--- config.mk ---
export PLATFORM = asap7
export DESIGN_NAME = td4_prog_loader
export DESIGN_NICKNAME = d
export VERILOG_FILES = /design/src/rtl/td4_prog_loader.sv
export SDC_FILE = /design/constraint.sdc
export NUM_CORES = 1
export LEC_CHECK = 0
export BUFFER_PORTS_ARGS = -buffer_cell BUFx2_ASAP7_75t_R
export CAP_MARGIN = 20
export CORE_ASPECT_RATIO = 0.5
export CORE_MARGIN = 1.5
export CORE_UTILIZATION = 34
export CORNER = TC
export CTS_CLUSTER_SIZE = 12
export DETAILED_ROUTE_END_ITERATION = 8
export GPL_TIMING_DRIVEN = 0
export PLACE_DENSITY = 0.56
export SLEW_MARGIN = 20
export SYNTH_ARGS = -nofsm -noshare
export SYNTH_HDL_FRONTEND = slang
export SYNTH_SLANG_ARGS = --single-unit
--- constraint.sdc ---
# times in ps, capacitances in fF
create_clock -name clk -period 300 [get_ports clk]
set_input_delay 15 -clock clk [delete_from_list [all_inputs] [get_ports clk]]
set_output_delay 15 -clock clk [all_outputs]
set_load 2 [all_outputs]
--- src/rtl/td4_prog_loader.sv ---
// rtl/td4_prog_loader.sv - serial loader and combinational read port for the 16x8 TD4 program memory
// Optional checksum byte after the program: define TD4_LOADER_CHECKSUM_EN.
module td4_prog_loader #(
    parameter int ADDR_W = 4,
    parameter int DATA_W = 8
) (
    input  logic              clk,
    input  logic              rst,
    input  logic              start,
    input  logic              sdi,
    input  logic              sdi_valid,
    input  logic [ADDR_W-1:0] rom_addr,
    output logic [DATA_W-1:0] rom_data,
    output logic              cpu_rst_n,
    output logic              busy,
    output logic              done,
    output logic              err
);
    localparam int DEPTH = 2 ** ADDR_W;
    localparam int CNT_W = $clog2(DATA_W);
    localparam logic [CNT_W-1:0] LAST_BIT = CNT_W'(DATA_W - 1);

`ifdef TD4_LOADER_CHECKSUM_EN
    typedef enum logic [1:0] {S_IDLE, S_LOAD, S_CHECK, S_DONE} state_t;
`else
    typedef enum logic [1:0] {S_IDLE, S_LOAD, S_DONE} state_t;
`endif

    state_t              state_q, state_d;
    logic [ADDR_W-1:0]   waddr_q, waddr_d;
    logic [CNT_W-1:0]    bit_cnt_q, bit_cnt_d;
    // Only the seven previously received bits need storing; the eighth arrives on sdi.
    logic [DATA_W-2:0]   shreg_q, shreg_d;
    logic [DATA_W-1:0]   mem_q [DEPTH];
    logic [DATA_W-1:0]   mem_d [DEPTH];
    logic [DATA_W-1:0]   byte_in;
`ifdef TD4_LOADER_CHECKSUM_EN
    logic [DATA_W-1:0]   sum_q, sum_d;
    logic                err_q, err_d;
`endif

    assign byte_in = {shreg_q, sdi};

    always_comb begin
        state_d   = state_q;
        waddr_d   = waddr_q;
        bit_cnt_d = bit_cnt_q;
        shreg_d   = shreg_q;
        mem_d     = mem_q;
`ifdef TD4_LOADER_CHECKSUM_EN
        sum_d     = sum_q;
        err_d     = err_q;
`endif
        if (start) begin
            state_d   = S_LOAD;
            waddr_d   = '0;
            bit_cnt_d = '0;
`ifdef TD4_LOADER_CHECKSUM_EN
            sum_d     = '0;
            err_d     = 1'b0;
`endif
        end else begin
            case (state_q)
                S_LOAD: begin
                    if (sdi_valid) begin
                        shreg_d   = byte_in[DATA_W-2:0];
                        bit_cnt_d = bit_cnt_q + 1'b1;
                        if (bit_cnt_q == LAST_BIT) begin
                            bit_cnt_d      = '0;
                            mem_d[waddr_q] = byte_in;
                            waddr_d        = waddr_q + 1'b1;
`ifdef TD4_LOADER_CHECKSUM_EN
                            sum_d          = sum_q + byte_in;
                            if (waddr_q == '1) state_d = S_CHECK;
`else
                            if (waddr_q == '1) state_d = S_DONE;
`endif
                        end
                    end
                end
`ifdef TD4_LOADER_CHECKSUM_EN
                S_CHECK: begin
                    // The trailing checksum byte is compared, never written to memory.
                    if (sdi_valid) begin
                        shreg_d   = byte_in[DATA_W-2:0];
                        bit_cnt_d = bit_cnt_q + 1'b1;
                        if (bit_cnt_q == LAST_BIT) begin
                            bit_cnt_d = '0;
                            if (byte_in == sum_q) begin
                                err_d   = 1'b0;
                                state_d = S_DONE;
                            end else begin
                                err_d   = 1'b1;
                                state_d = S_IDLE;
                            end
                        end
                    end
                end
`endif
                default: ;
            endcase
        end
    end

    always_ff @(posedge clk) begin
        if (rst) begin
            state_q   <= S_IDLE;
            waddr_q   <= '0;
            bit_cnt_q <= '0;
            shreg_q   <= '0;
            mem_q     <= '{default: '0};
`ifdef TD4_LOADER_CHECKSUM_EN
            sum_q     <= '0;
            err_q     <= 1'b0;
`endif
        end else begin
            state_q   <= state_d;
            waddr_q   <= waddr_d;
            bit_cnt_q <= bit_cnt_d;
            shreg_q   <= shreg_d;
            mem_q     <= mem_d;
`ifdef TD4_LOADER_CHECKSUM_EN
            sum_q     <= sum_d;
            err_q     <= err_d;
`endif
        end
    end

    assign rom_data  = mem_q[rom_addr];
    assign done      = (state_q == S_DONE);
    assign cpu_rst_n = (state_q == S_DONE);
`ifdef TD4_LOADER_CHECKSUM_EN
    assign busy      = (state_q == S_LOAD) || (state_q == S_CHECK);
    assign err       = err_q;
`else
    assign busy      = (state_q == S_LOAD);
    assign err       = 1'b0;
`endif

endmodule

# After elaboration in Yosys (flattened, before gate mapping)

Cells that the tools add are included.

Register bits: 144
Input bits: 9
Output and inout port bits: 12
Logic and storage cells: 57

Add/subtract/negate cells: 2
Order comparisons: 3
Eq/ne operators: 4
Muxes and demuxes: 12
Bitwise gates (word level): 3
Reductions and logical operators: 12

Operators by type and width:

| kind                  | count |
|---|---|
| $bwmux W128           | 1 |
| $bmux W8 S4           | 1 |
| $demux W8 S4          | 1 |
| $mux W8               | 3 |
| $reduce_and A4 Y1     | 3 |
| $ge A5 B5 Y1 const B  | 2 |
| $not A4 Y5            | 2 |
| $reduce_bool A2 Y1    | 4 |
| $reduce_and A3 Y1     | 2 |
| $lt A5 B1 Y1 const B  | 1 |
| $mux W1               | 5 |
| $add A4 B1 Y4 const B | 1 |
| $eq A4 B4 Y1 const B  | 1 |
| $add A3 B1 Y3 const B | 1 |
| $eq A3 B3 Y1 const B  | 1 |
| $mux W3               | 1 |
| $eq A2 B1 Y1 const B  | 1 |
| $eq A2 B2 Y1 const B  | 1 |
| $reduce_and A2 Y1     | 1 |
| $reduce_or A2 Y1      | 1 |
| $logic_and A1 B1 Y1   | 1 |
| $not A1 Y1            | 1 |

# Depth between registers and ports, before layout

Gate-level depths: netlist of run 1.

Depth after elaboration: 6
Gate-level depth with buffers: 7
Mapped depth without buffers: 4

# Worst setup path after synthesis of run 1

No wires, ideal clock.

Kind: reg-to-reg
Start: register bit_cnt_q[0]
End: register mem_q[64] (netlist bit)
Library setup time: 17.6 ps
Data arrival time: 267.1 ps
Data required time: 282.4 ps
Setup slack: 15.3 ps
Stages on the path, launching flop included: 8
Path buffers: 3
Period minus slack after synthesis: 284.7 ps
Cell sequence: DFFHQNx1 > OR3x1 > OR5x1 > BUFx6f > BUFx12f > BUFx12f > NOR2x2 > AO21x2

Word-level cells in the longest chain between the ends: 2

Ends and longest elaborated chain:

| what                               | line | text |
|---|---|---|
| start: declaration                 | 31   | `logic [CNT_W-1:0] bit_cnt_q, bit_cnt_d;` |
| start signal: assignment           | 119  | `bit_cnt_q <= bit_cnt_d;` |
| $eq A3 B3 Y1                       | 68   | `if (bit_cnt_q == LAST_BIT) begin` |
| $reduce_and A4 Y1 (no source line) | --   |  |
| end signal: assignment             | 121  | `mem_q <= mem_d;` |
| end: declaration                   | 34   | `logic [DATA_W-1:0] mem_q [DEPTH];` |

Every way passes these cells.
A chain may end at the register's enable or synchronous reset.

# Worst setup path in the final report of run 1

Start: register mem_q[4] (netlist bit)
End: output rom_data[4]

Word-level cells in the longest chain between the ends: 3

Ends and longest elaborated chain:

| what                                       | line | text |
|---|---|---|
| $bmux W8 S4                                | 129  | `assign rom_data = mem_q[rom_addr];` |
| $mux W8 (implied by the code) (2 in a row) | 129  |  |
| end: declaration                           | 13   | `output logic [DATA_W-1:0] rom_data,` |

Every way passes these cells. The select of a mux whose other input is x is not followed.

==> results of run 1 <==
cell type report:
cell class                      instances  area [sq um]  area share (%)
Multi-Input combinational cell        523         53.74           44.05
Sequential cell                       144         41.99           34.42
Clock buffer                           28         7.261           5.952
Buffer                                 82         6.838           5.605
Inverter                              129         5.657           4.637
Tap cell                              116         3.383           2.773
Timing Repair Buffer                   37         3.003           2.462
Clock inverter                          1       0.07290         0.05976
Tie cell                                1       0.04374         0.03586
cell usage in the layout (no fill, tap or decap), drive strengths merged, types with 2 or more instances in the layout:
cell type,instances
OA33,15
OR3,11
DFFHQN,144
OR5,3
AND2,12
AND3,20
OA211,177
AND4,2
OR2,5
AND5,10
NOR2,46
OR4,7
OAI21,2
AO21,131
NAND2,77
INV,130
BUF,147
repair_timing:
item | 4_1_cts | 5_1_grt
setup buffers | 4 | 10
hold endpoints to repair | 12 | 0
hold buffers | 6 | 0
resized for setup | 1 | 5
setup endpoints to repair | 105 | 65
pin swaps | 3 | 17
layer usage:
layer / vias up / part of all wire (%)
M1: 3184 / -
M2: 4724 / 42
M3: 537 / 46
M4: 69 / 9.6
M5: 0 / 2.6
M6: 0 / 0
M7: - / 0
through the flow:
stage | hold slack, ps | TNS, ps | area, sq um
final | 3.657 | -1.309 | 122.0
after global routing | 5.285 | -56.26 | 122.0
after CTS | 0.2953 | -6.142 | 120.9
after detailed placement | 40.56 | -946.7 | 112.8
after global placement | 40.50 | -755.2 | 112.8
after floorplan | 10.69 | 0 | 108.2
path summary, 6_finish.rpt:
check               start           to  cells after the start
min                   rst    mem_q[93]                      3
min reg2reg    mem_q[113]   mem_q[113]                      2
max reg2reg  bit_cnt_q[2]    mem_q[37]                      7
max              mem_q[4]  rom_data[4]                      5
flip-flops by register name, summed over array words and instances (netlist names):
name,flops
bit_cnt_q,3
waddr_q,4
state_q,2
shreg_q,7
mem_q,128
cell families after synthesis:
group / share of synthesized area (%)
DFF: 38.81
other: 0.04043
AOI/OAI and AO/OA: 32.56
and+or+nand+nor: 16.77
xor gates and xnor gates: 0.2965
buffers and inverters: 11.52
worst max-delay path, cell delays in order (launching register included):
cell	delay (ps)
DFFHQNx1	56
NAND2x1	11
OA211x2	39
OA33x2	41
OA211x2	38
BUFx3	21
power by group through the flow:
stage / sequential [mW] / clock (mW) / combinational [mW]
detailed placement: 0.593 / 0 / 0.0928
global route: 0.577 / 0.775 / 0.0999
global placement: 0.593 / 0 / 0.0929
finish: 0.578 / 0.752 / 0.0967
CTS: 0.578 / 0.756 / 0.0947
floorplan: 0.593 / 0 / 0.0674
==> metrics.md, run 1 <==
| Metric | Value |
|---|---|
| Area Overhead vs Synth | 12.76% |
| Worst-Margin Slew | 81.08 ps |
| Final worst path period share | 100.4% |
| Register share of total power | 40.5% |
| WL/cell | 2.840 microns |
| DRC viols | 0 |
| Yosys top cell by area | DFFHQNx1 |
| Largest net degree at the start of global routing | 17 |
| Max-slew violation count | 0 |
| MaxCap Viol Count | 0 |
| Setup ws final | -1.309 ps |
| Asr flop ratio synth | 0% |
| Total power | 1.427 mW |
| # rows | 46 |
| Net Sw Frac | 21.53% |
| Synth top area share | 38.81% |
| First-pass GRT wire length | 4.350 mm |
| Int Power | 1.119 mW |
| Clk pwr share | 52.7% |
| Worst R2R Setup Slack | 0.6 ps |
| M3 usage | 15.13% |
| Post-Route WL | 3.013 mm |
| Critical Path RT | 285 ps |
| Core area | 312.5 sq um |
| Core Util, Final | 39.03% |
| Status | finished with violations |
| Predominant post-synthesis flop cell | DFFHQNx1 |
| Synthesized area per cell | 0.1231 sq um |
| M3 Routed Length | 1.385 mm |
| GRT Resource Usage Total | 8.128% |
| Peak supply drop | 4.104 mV |
| Top-Level Pins | 21 |
| DR iter-0 viols | 212 |
| Mapped Nets | 888 |
| Most Crowded Layer GR | M2 |
| Clk sinks | 144 |
| Power Density | 11690 nW/um^2 |
| Final Critical Period | 301.3 ps |
| CTS H-tree depth | 4 |
| Die W | 28.23 microns |
| Die ar. | 440.7 sq um |
| CP Capture Type | output port |
| CTS tree | built |
| Worst skew pair latency | 80 ps |
| M2 Track Usage GR | 19.88% |
| Layout Nets | 944 |
| Layout cell share with drive strength beyond 1 | 41.38% |
| CP Data Arrival Time | 286 ps |
| First-pass DRT Iterations | 4 |
| Die height | 15.61 microns |
| Post-route ant nets | 0 |
| Critical path peak fanout | 2 |
| Final instance count without filler cells | 1061 |
| Vias in the first global route | 7409 |
| Clock root buffer | BUFx8 |
| Count leader, synth | OA211x2 |
| TritonCTS Buffers | 17 |
| Mapped Area | 108.2 sq um |
| Final setup fails | 1 |
| Failing checks | negative setup slack |
| Area contributors post-synth | DFFHQNx1 39%, OA211x2 19%, AO21x1 9.0%, NAND2x1 6.2%, INVx1 5.2% |
| NetSw | 0.3072 mW |
| Grt total ovfl | 0 |
| Synth top cells by count | 177 x OA211x2, 144 x DFFHQNx1, 129 x INVx1 |
| M4 WL post-DR | 290 microns |
| CP startpoint kind | flip-flop |
| Port Buf Inserts | 17 |
| Unrepaired setup endpoints after global routing | yes |
| Max Clock Freq | 3319 MHz |
| Yosys warnings | 1 |
| Worst Hold Class | primary input to flip-flop |
| Setup WS pre-CTS | -15.74 ps |
| Inserted Diodes | 0 |
| Sequential share of the synthesized area | 38.81% |
| DP Wirelength | 2.134 mm |
| Fill count | 1538 |
| Vias per cell | 8.025 |
| Post-synthesis instance total | 879 |
| Leak | 123.8 nW |
| #FFs+latches synth | 144 |
| Final Hold Fails | 0 |
| Initial Utilization | 34.61% |
| Inst Count DP | 1012 |
| Distinct cells, synth | 28 |
| CTS Buffer Depth | 2 |
| CTS clk-pin slew, worst paths | 12 ps |
| Slew HR | 74.66% |
| M2 Wirelength | 1.257 mm |
| M4 Usage GRT | 2.285% |
| Crit Path Class | flip-flop to output port |
| Part of the power in combinational logic | 6.8% |
| Final Skew | 7.158 ps |
| Via count | 8514 |
| Gpl congestion | 0.6082 |
(Power assumes the default switching activity.)
==> run 2: changes to the inputs <==
REMOVE_ABC_BUFFERS = 1   (was unset)
==> run 2 against run 1 <==
The flow still finishes with violations (negative setup slack). Critical path depth stayed put. Setup slack worse by 5.0 ps. Hold slack better by 0.99 ps. Global-route usage is 1.1 points lower. Critical endpoint unchanged. Largest power group unchanged.
==> metrics.md, run 2 (synthesis gave the netlist of run 1 again) <==
| Metric | Value |
|---|---|
| Total power | 1.402 mW (-1.7%) |
| Area Overhead vs Synth | 10.05% |
| Biggest regs | mem_q (128), shreg_q (7), waddr_q (4) |
| Inserted Diodes | 0 (unchanged) |
| Worst Reg-to-Reg Cells | 7 (unchanged) |
| CP max stage delay | 57 ps (about the same) |
| Gpl congestion | 0.5627 (-7.5%) |
| Vias in the first global route | 7078 (-4.5%) |
| Die W | 28.23 microns (unchanged) |
| Final worst path period share | 102.1% (+1.7 points) |
| Critical Path RT | 285 ps (about the same) |
| Worst r2r src | bit_cnt_q[2] |
| Largest net degree at the start of global routing | 57 (+40) |
| Die ar. | 440.7 sq um (unchanged) |
| Hold Path Depth | 4 (+1) |
| CP Capture Type | output port |
| Critical path peak fanout | 2 (unchanged) |
| WL/cell | 2.589 microns (-8.8%) |
| Worst R2R Setup Slack | 3 ps (+2 ps) |
| Final Skew | 6.560 ps (-0.5981 ps) |
| CP startpoint kind | flip-flop |
| Vias per cell | 8.050 (+0.32%) |
| # rows | 46 (unchanged) |
| Max-slew violation count | 0 (unchanged) |
| Most common cell after layout, fill and taps aside | OA211x2 |
| Slew HR | 35.08% (-40 points) |
| Final Critical Period | 306.3 ps (+4.969 ps) |
| Setup ws final | -6.278 ps (-4.969 ps) |
| TritonCTS Buffers | 17 (unchanged) |
| Peak supply drop | 4.230 mV (+3.1%) |
| Worst skew pair latency | 79 ps (about the same) |
| Crit-path leading delay family | compound AO/OA/AOI/OAI gates |
| Cell repeated most along the worst path | OA211x2 |
| Grt total ovfl | 0 (unchanged) |
| Power Density | 11780 nW/um^2 (+0.72%) |
| DRC viols | 0 (unchanged) |
| First-pass DRT Iterations | 6 (+2) |
| Crit path buf inv count | 1 (unchanged) |
| Initial Utilization | 34.61% (unchanged) |
| Final Hold Fails | 0 (unchanged) |
| Leak | 119.7 nW (-3.3%) |
| CTS clk-pin slew, worst paths | 14 ps (+2 ps) |
| CTS tree | built |
| Port Buf Inserts | 19 (+2) |
| Die height | 15.61 microns (unchanged) |
| Core area | 312.5 sq um (unchanged) |
| Status | finished with violations |
| MaxCap Viol Count | 0 (unchanged) |
| Largest register FFs | 128 (unchanged) |
| Unrepaired setup endpoints after global routing | yes |
| Worst path cell trace | NAND2x1 > OA211x2 > OA33x2 > OA211x2 > BUFx6f |
| Reg2reg end | mem_q[53] |
| Worst-Margin Slew | 207.7 ps (+126.7 ps) |
| Setup_tns | -6.278 ps (-4.969 ps) |
| Clock root buffer | BUFx8 |
| GRT Resource Usage Total | 7.019% (-1.1 points) |
| DP Wirelength | 1.599 mm (-25%) |
| Crit Path Class | flip-flop to output port |
| Core Util, Final | 38.09% (-0.94 points) |
| CP max stage cell | DFFHQNx1 |
| CP Data Arrival Time | 291 ps (+5 ps) |
| Max Clock Freq | 3265 MHz (-1.6%) |
| Via count | 8042 (-5.5%) |
| Commonest non-fill, non-tap cells in the layout | 177 x OA211x2, 143 x DFFHQNx1, 125 x INVx1, 111 x AO21x1, 77 x NAND2x1 |
| Layout cell share with drive strength beyond 1 | 38.28% (-3.1 points) |
| DR iter-0 viols | 207 (-2.4%) |
| Hold slack | 4.643 ps (+0.9868 ps) |
| Clk sinks | 144 (unchanged) |
| CTS Buffer Depth | 2 (unchanged) |
| Largest reg by FF count | mem_q |
| Hold Crit Endpoint | waddr_q[3] |
| Final setup fails | 1 (unchanged) |
| First-pass GRT wire length | 3.929 mm (-9.7%) |
| Post-route ant nets | 0 (unchanged) |
| Top-Level Pins | 21 (unchanged) |
| Post-Route WL | 2.586 mm (-14%) |
| HP Start | start |
| CTS H-tree depth | 4 (unchanged) |
| Failing checks | negative setup slack |
| Worst Hold Class | primary input to flip-flop |
| Layout Nets | 879 (-6.9%) |
## run 2: per-stage QoR
stage / setup slack [ps] / area [sq um] / instances
2_1_floorplan: -274.2 / 101.4 / 797
5_1_grt: -14.98 / 119.1 / 999
3_5_place_dp: -88.39 / 108.9 / 946
6_report: -6.278 / 119.1 / 999
3_3_place_gp: -430.0 / 106.1 / 932
4_1_cts: -6.781 / 117.7 / 992
## run 2: what timing repair did
| action | 4_1_cts | 5_1_grt |
|---|---|---|
| setup endpoints to repair | 120 | 40 |
| resized for setup | 15 | 11 |
| setup buffers | 8 | 8 |
| hold endpoints to repair | 9 | 0 |
| hold buffers | 5 | 0 |
| pin swaps | 5 | 6 |
| gates cloned | 1 | 1 |
## run 2: power by group
group,switching (mW),total [mW],internal (mW)
Sequential,0.00190,0.577,0.575
Combinational,0.0526,0.0919,0.0392
Clock,0.261,0.733,0.472
## run 2: tightest hold or removal path: cells and delay by family
family | cells | cell delay (ps)
buffers and inverters | 2 | 35
AND/OR/NAND/NOR | 2 | 47
## run 2: metal layers
metal | vias to the layer above | global-route usage (%) | share of wire (%) | routed length (microns)
M1 | 3057 | - | - | -
M5 | 0 | 1.230 | 1.4 | 36
M3 | 433 | 13.99 | 50 | 1289
M7 | - | 0 | 0 | 0
M6 | 0 | 0 | 0 | 0
M2 | 4509 | 16.82 | 41 | 1053
M4 | 43 | 1.876 | 8.0 | 207
## run 2: final cells by class
| type | count | area [sq um] |
|---|---|---|
| fillers | 1469 | 193.5 |
| inverters | 129 | 5.759 |
| tie cells | 1 | 0.04374 |
| flip-flops and latches | 144 | 42.01 |
| multi-input cells | 523 | 54.16 |
| well taps | 116 | 3.383 |
| repair buffers | 54 | 6.503 |
| clock inverters | 7 | 0.5103 |
| clock buffers | 25 | 6.692 |
## run 2: how the worst max path moves through the flow
stage                 start           to  slack [ps]  cells past startpoint
2_1_floorplan  bit_cnt_q[0]   mem_q[127]        -274                      4
3_3_place_gp   bit_cnt_q[0]   mem_q[127]        -430                      4
3_5_place_dp    rom_addr[0]  rom_data[4]         -88                      6
4_1_cts            mem_q[4]  rom_data[4]          -7                      5
5_1_grt            mem_q[4]  rom_data[4]         -15                      5
6_report           mem_q[4]  rom_data[4]          -6                      5
==> run 3: changes to the inputs <==
HOLD_SLACK_MARGIN = 10.0   (was unset)
==> run 3 against run 2 <==
Clock-buffer cell count stayed put. Critical path depth stayed put. Clock skew is 0.45 ps higher. Final cell count is 0.30% higher. Register-to-register slack hardly changed. Core utilization is 0.070 points higher. Combinational power is 0.7% higher. Routed wire length hardly changed. The flow still finishes with violations (negative setup slack). Largest cell class unchanged. Sequential share of layout area is 0.065 points lower.
==> metrics.md, run 3 (synthesis gave the netlist of run 1 again) <==
| Metric | Value |
|---|---|
| Largest net degree at the start of global routing | 57 (unchanged) |
| Hold Crit Endpoint | shreg_q[0] |
| Final setup fails | 1 (unchanged) |
| Vias per cell | 8.042 (-0.10%) |
| Core area | 312.5 sq um (unchanged) |
| HP Start | sdi |
| CTS Buffer Depth | 2 (unchanged) |
| Final Skew | 7.014 ps (+0.4543 ps) |
| Peak supply drop | 4.230 mV (about the same) |
| Final instance count without filler cells | 1002 (+0.30%) |
| Top-Level Pins | 21 (unchanged) |
| Hold Path Depth | 5 (+1) |
| Cell repeated most along the worst path | OA211x2 |
| Worst Hold Class | primary input to flip-flop |
| Layout cell share with drive strength beyond 1 | 38.49% (+0.21 points) |
| Leak | 120.0 nW (+0.21%) |
| Inst Count DP | 946 (unchanged) |
| DP Area | 108.9 sq um (unchanged) |
| Setup WS pre-CTS | -88.39 ps (unchanged) |
| Die height | 15.61 microns (unchanged) |
| CP max stage cell | DFFHQNx1 |
| Final Hold Fails | 0 (unchanged) |
| Gpl congestion | 0.5627 (unchanged) |
| Max-slew violation count | 0 (unchanged) |
| CTS clk-pin slew, worst paths | 13 ps (about the same) |
| GRT Resource Usage Total | 7.020% (about the same) |
| DR iter-0 viols | 189 (-8.7%) |
| Post-Route WL | 2.584 mm (about the same) |
| CTS H-tree depth | 4 (unchanged) |
| CP startpoint kind | flip-flop |
| First-pass GRT wire length | 3.930 mm (about the same) |
| Die ar. | 440.7 sq um (unchanged) |
| Commonest non-fill, non-tap cells in the layout | 177 x OA211x2, 143 x DFFHQNx1, 125 x INVx1, 111 x AO21x1, 77 x NAND2x1 |
| Final Critical Period | 305.7 ps (-0.5513 ps) |
| Crit-path leading delay family | compound AO/OA/AOI/OAI gates |
| Crit Path Class | flip-flop to output port |
| Most common cell after layout, fill and taps aside | OA211x2 |
| Worst Reg-to-Reg Cells | 7 (unchanged) |
| DP Wirelength | 1.599 mm (unchanged) |
| CTS tree | built |
| First-pass DRT Iterations | 6 (unchanged) |
| MaxCap Viol Count | 0 (unchanged) |
| # rows | 46 (unchanged) |
| Largest reg by FF count | mem_q |
| Critical Path RT | 285 ps (about the same) |
| CP Capture Type | output port |
| Via count | 8058 (+0.20%) |
| Clk sinks | 144 (unchanged) |
| Setup ws final | -5.727 ps (+0.5513 ps) |
| Worst-Margin Slew | 209.0 ps (+1.293 ps) |
| Failing checks | negative setup slack |
| Max Clock Freq | 3271 MHz (+0.18%) |
| Port Buf Inserts | 19 (unchanged) |
| Slew HR | 34.68% (-0.40 points) |
| CP Data Arrival Time | 291 ps (about the same) |
| Largest register FFs | 128 (unchanged) |
| Post-route ant nets | 0 (unchanged) |
| Initial Utilization | 34.61% (unchanged) |
| Area Overhead vs Synth | 10.26% |
| Crit path buf inv count | 1 (unchanged) |
| Worst r2r src | bit_cnt_q[2] |
| Unrepaired setup endpoints after global routing | yes |
| Grt total ovfl | 0 (unchanged) |
| Critical path depth in cells | 5 (unchanged) |
| Clock root buffer | BUFx8 |
| Worst skew pair latency | 79 ps (about the same) |
| Die W | 28.23 microns (unchanged) |
| Critical path peak fanout | 2 (unchanged) |
| Hold slack | 22.26 ps (+17.61 ps) |
| DRC viols | 0 (unchanged) |
| Worst path cell trace | NAND2x1 > OA211x2 > OA33x2 > OA211x2 > BUFx6f |
| Core Util, Final | 38.16% (+0.070 points) |
| Worst R2R Setup Slack | 2 ps (about the same) |
| Vias in the first global route | 7078 (unchanged) |
| Reg2reg end | mem_q[53] |
| Post-route cell area | 119.3 sq um (+0.18%) |
| Status | finished with violations |
| WL/cell | 2.579 microns (-0.38%) |
| CP max stage delay | 57 ps (about the same) |
| Inserted Diodes | 0 (unchanged) |
| Biggest regs | mem_q (128), shreg_q (7), waddr_q (4) |
| Layout Nets | 882 (+0.34%) |
| TritonCTS Buffers | 17 (unchanged) |
| Final worst path period share | 101.9% (-0.18 points) |
| Power Density | 11760 nW/um^2 (-0.18%) |
run 3: cell types whose count changed in the layout (fill, tap and decap cells not counted), sizes merged:
cell  change
BUF       +3
run 3: report_power, final:
group,switching (mW),leakage [nW],internal (mW)
sequential,0.00191,31.6,0.575
clock,0.260,10.9,0.472
combinational,0.0527,77.5,0.0397
total,0.315,120,1.09
run 3: what timing repair did:
action	4_1_cts	5_1_grt
gates cloned	1	1
setup buffers	8	8
pin swaps	5	6
hold buffers	8	0
endpoints found under the hold margin	10	0
resized for setup	15	11
setup endpoints to repair	120	40
run 3: per-stage QoR:
stage / TNS (ps) / total power [mW]
after floorplan: -25665 / 0.6408
after global placement: -44392 / 0.6823
after detailed placement: -5491 / 0.6803
after CTS: -6.781 / 1.408
after global routing: -15.54 / 1.433
final: -5.727 / 1.402
run 3: how the worst max path moves through the flow:
stage | start | to | slack, ps
after floorplan | bit_cnt_q[0] | mem_q[127] | -274
after global placement | bit_cnt_q[0] | mem_q[127] | -430
after detailed placement | rom_addr[0] | rom_data[4] | -88
after CTS | mem_q[4] | rom_data[4] | -7
after global routing | mem_q[4] | rom_data[4] | -15
final | mem_q[4] | rom_data[4] | -6
run 3: worst min-delay path, cell delays in order:
cell	delay, ps
BUFx2	15
BUFx2	18
BUFx2	17
OA211x2	29
BUFx2	19
run 3: final cells by class:
type	count	area (sq um)
Fill cell	1465	193.3
Tap cell	116	3.383
Multi-Input combinational cell	523	54.16
Inverter	129	5.759
Sequential cell	144	42.01
Timing Repair Buffer	57	6.721
Clock inverter	7	0.5103
Tie cell	1	0.04374
Clock buffer	25	6.692
run 3: layer usage:
metal  global-route usage, %  routed length [microns]  share of wire, %  vias up
M7                         0                        0                 0        -
M6                         0                        0                 0        0
M5                     1.230                       37               1.4        0
M4                     1.876                      209               8.1       37
M3                     13.98                     1281                50      448
M2                     16.85                     1055                41     4510
M1                         -                        -                 -     3063
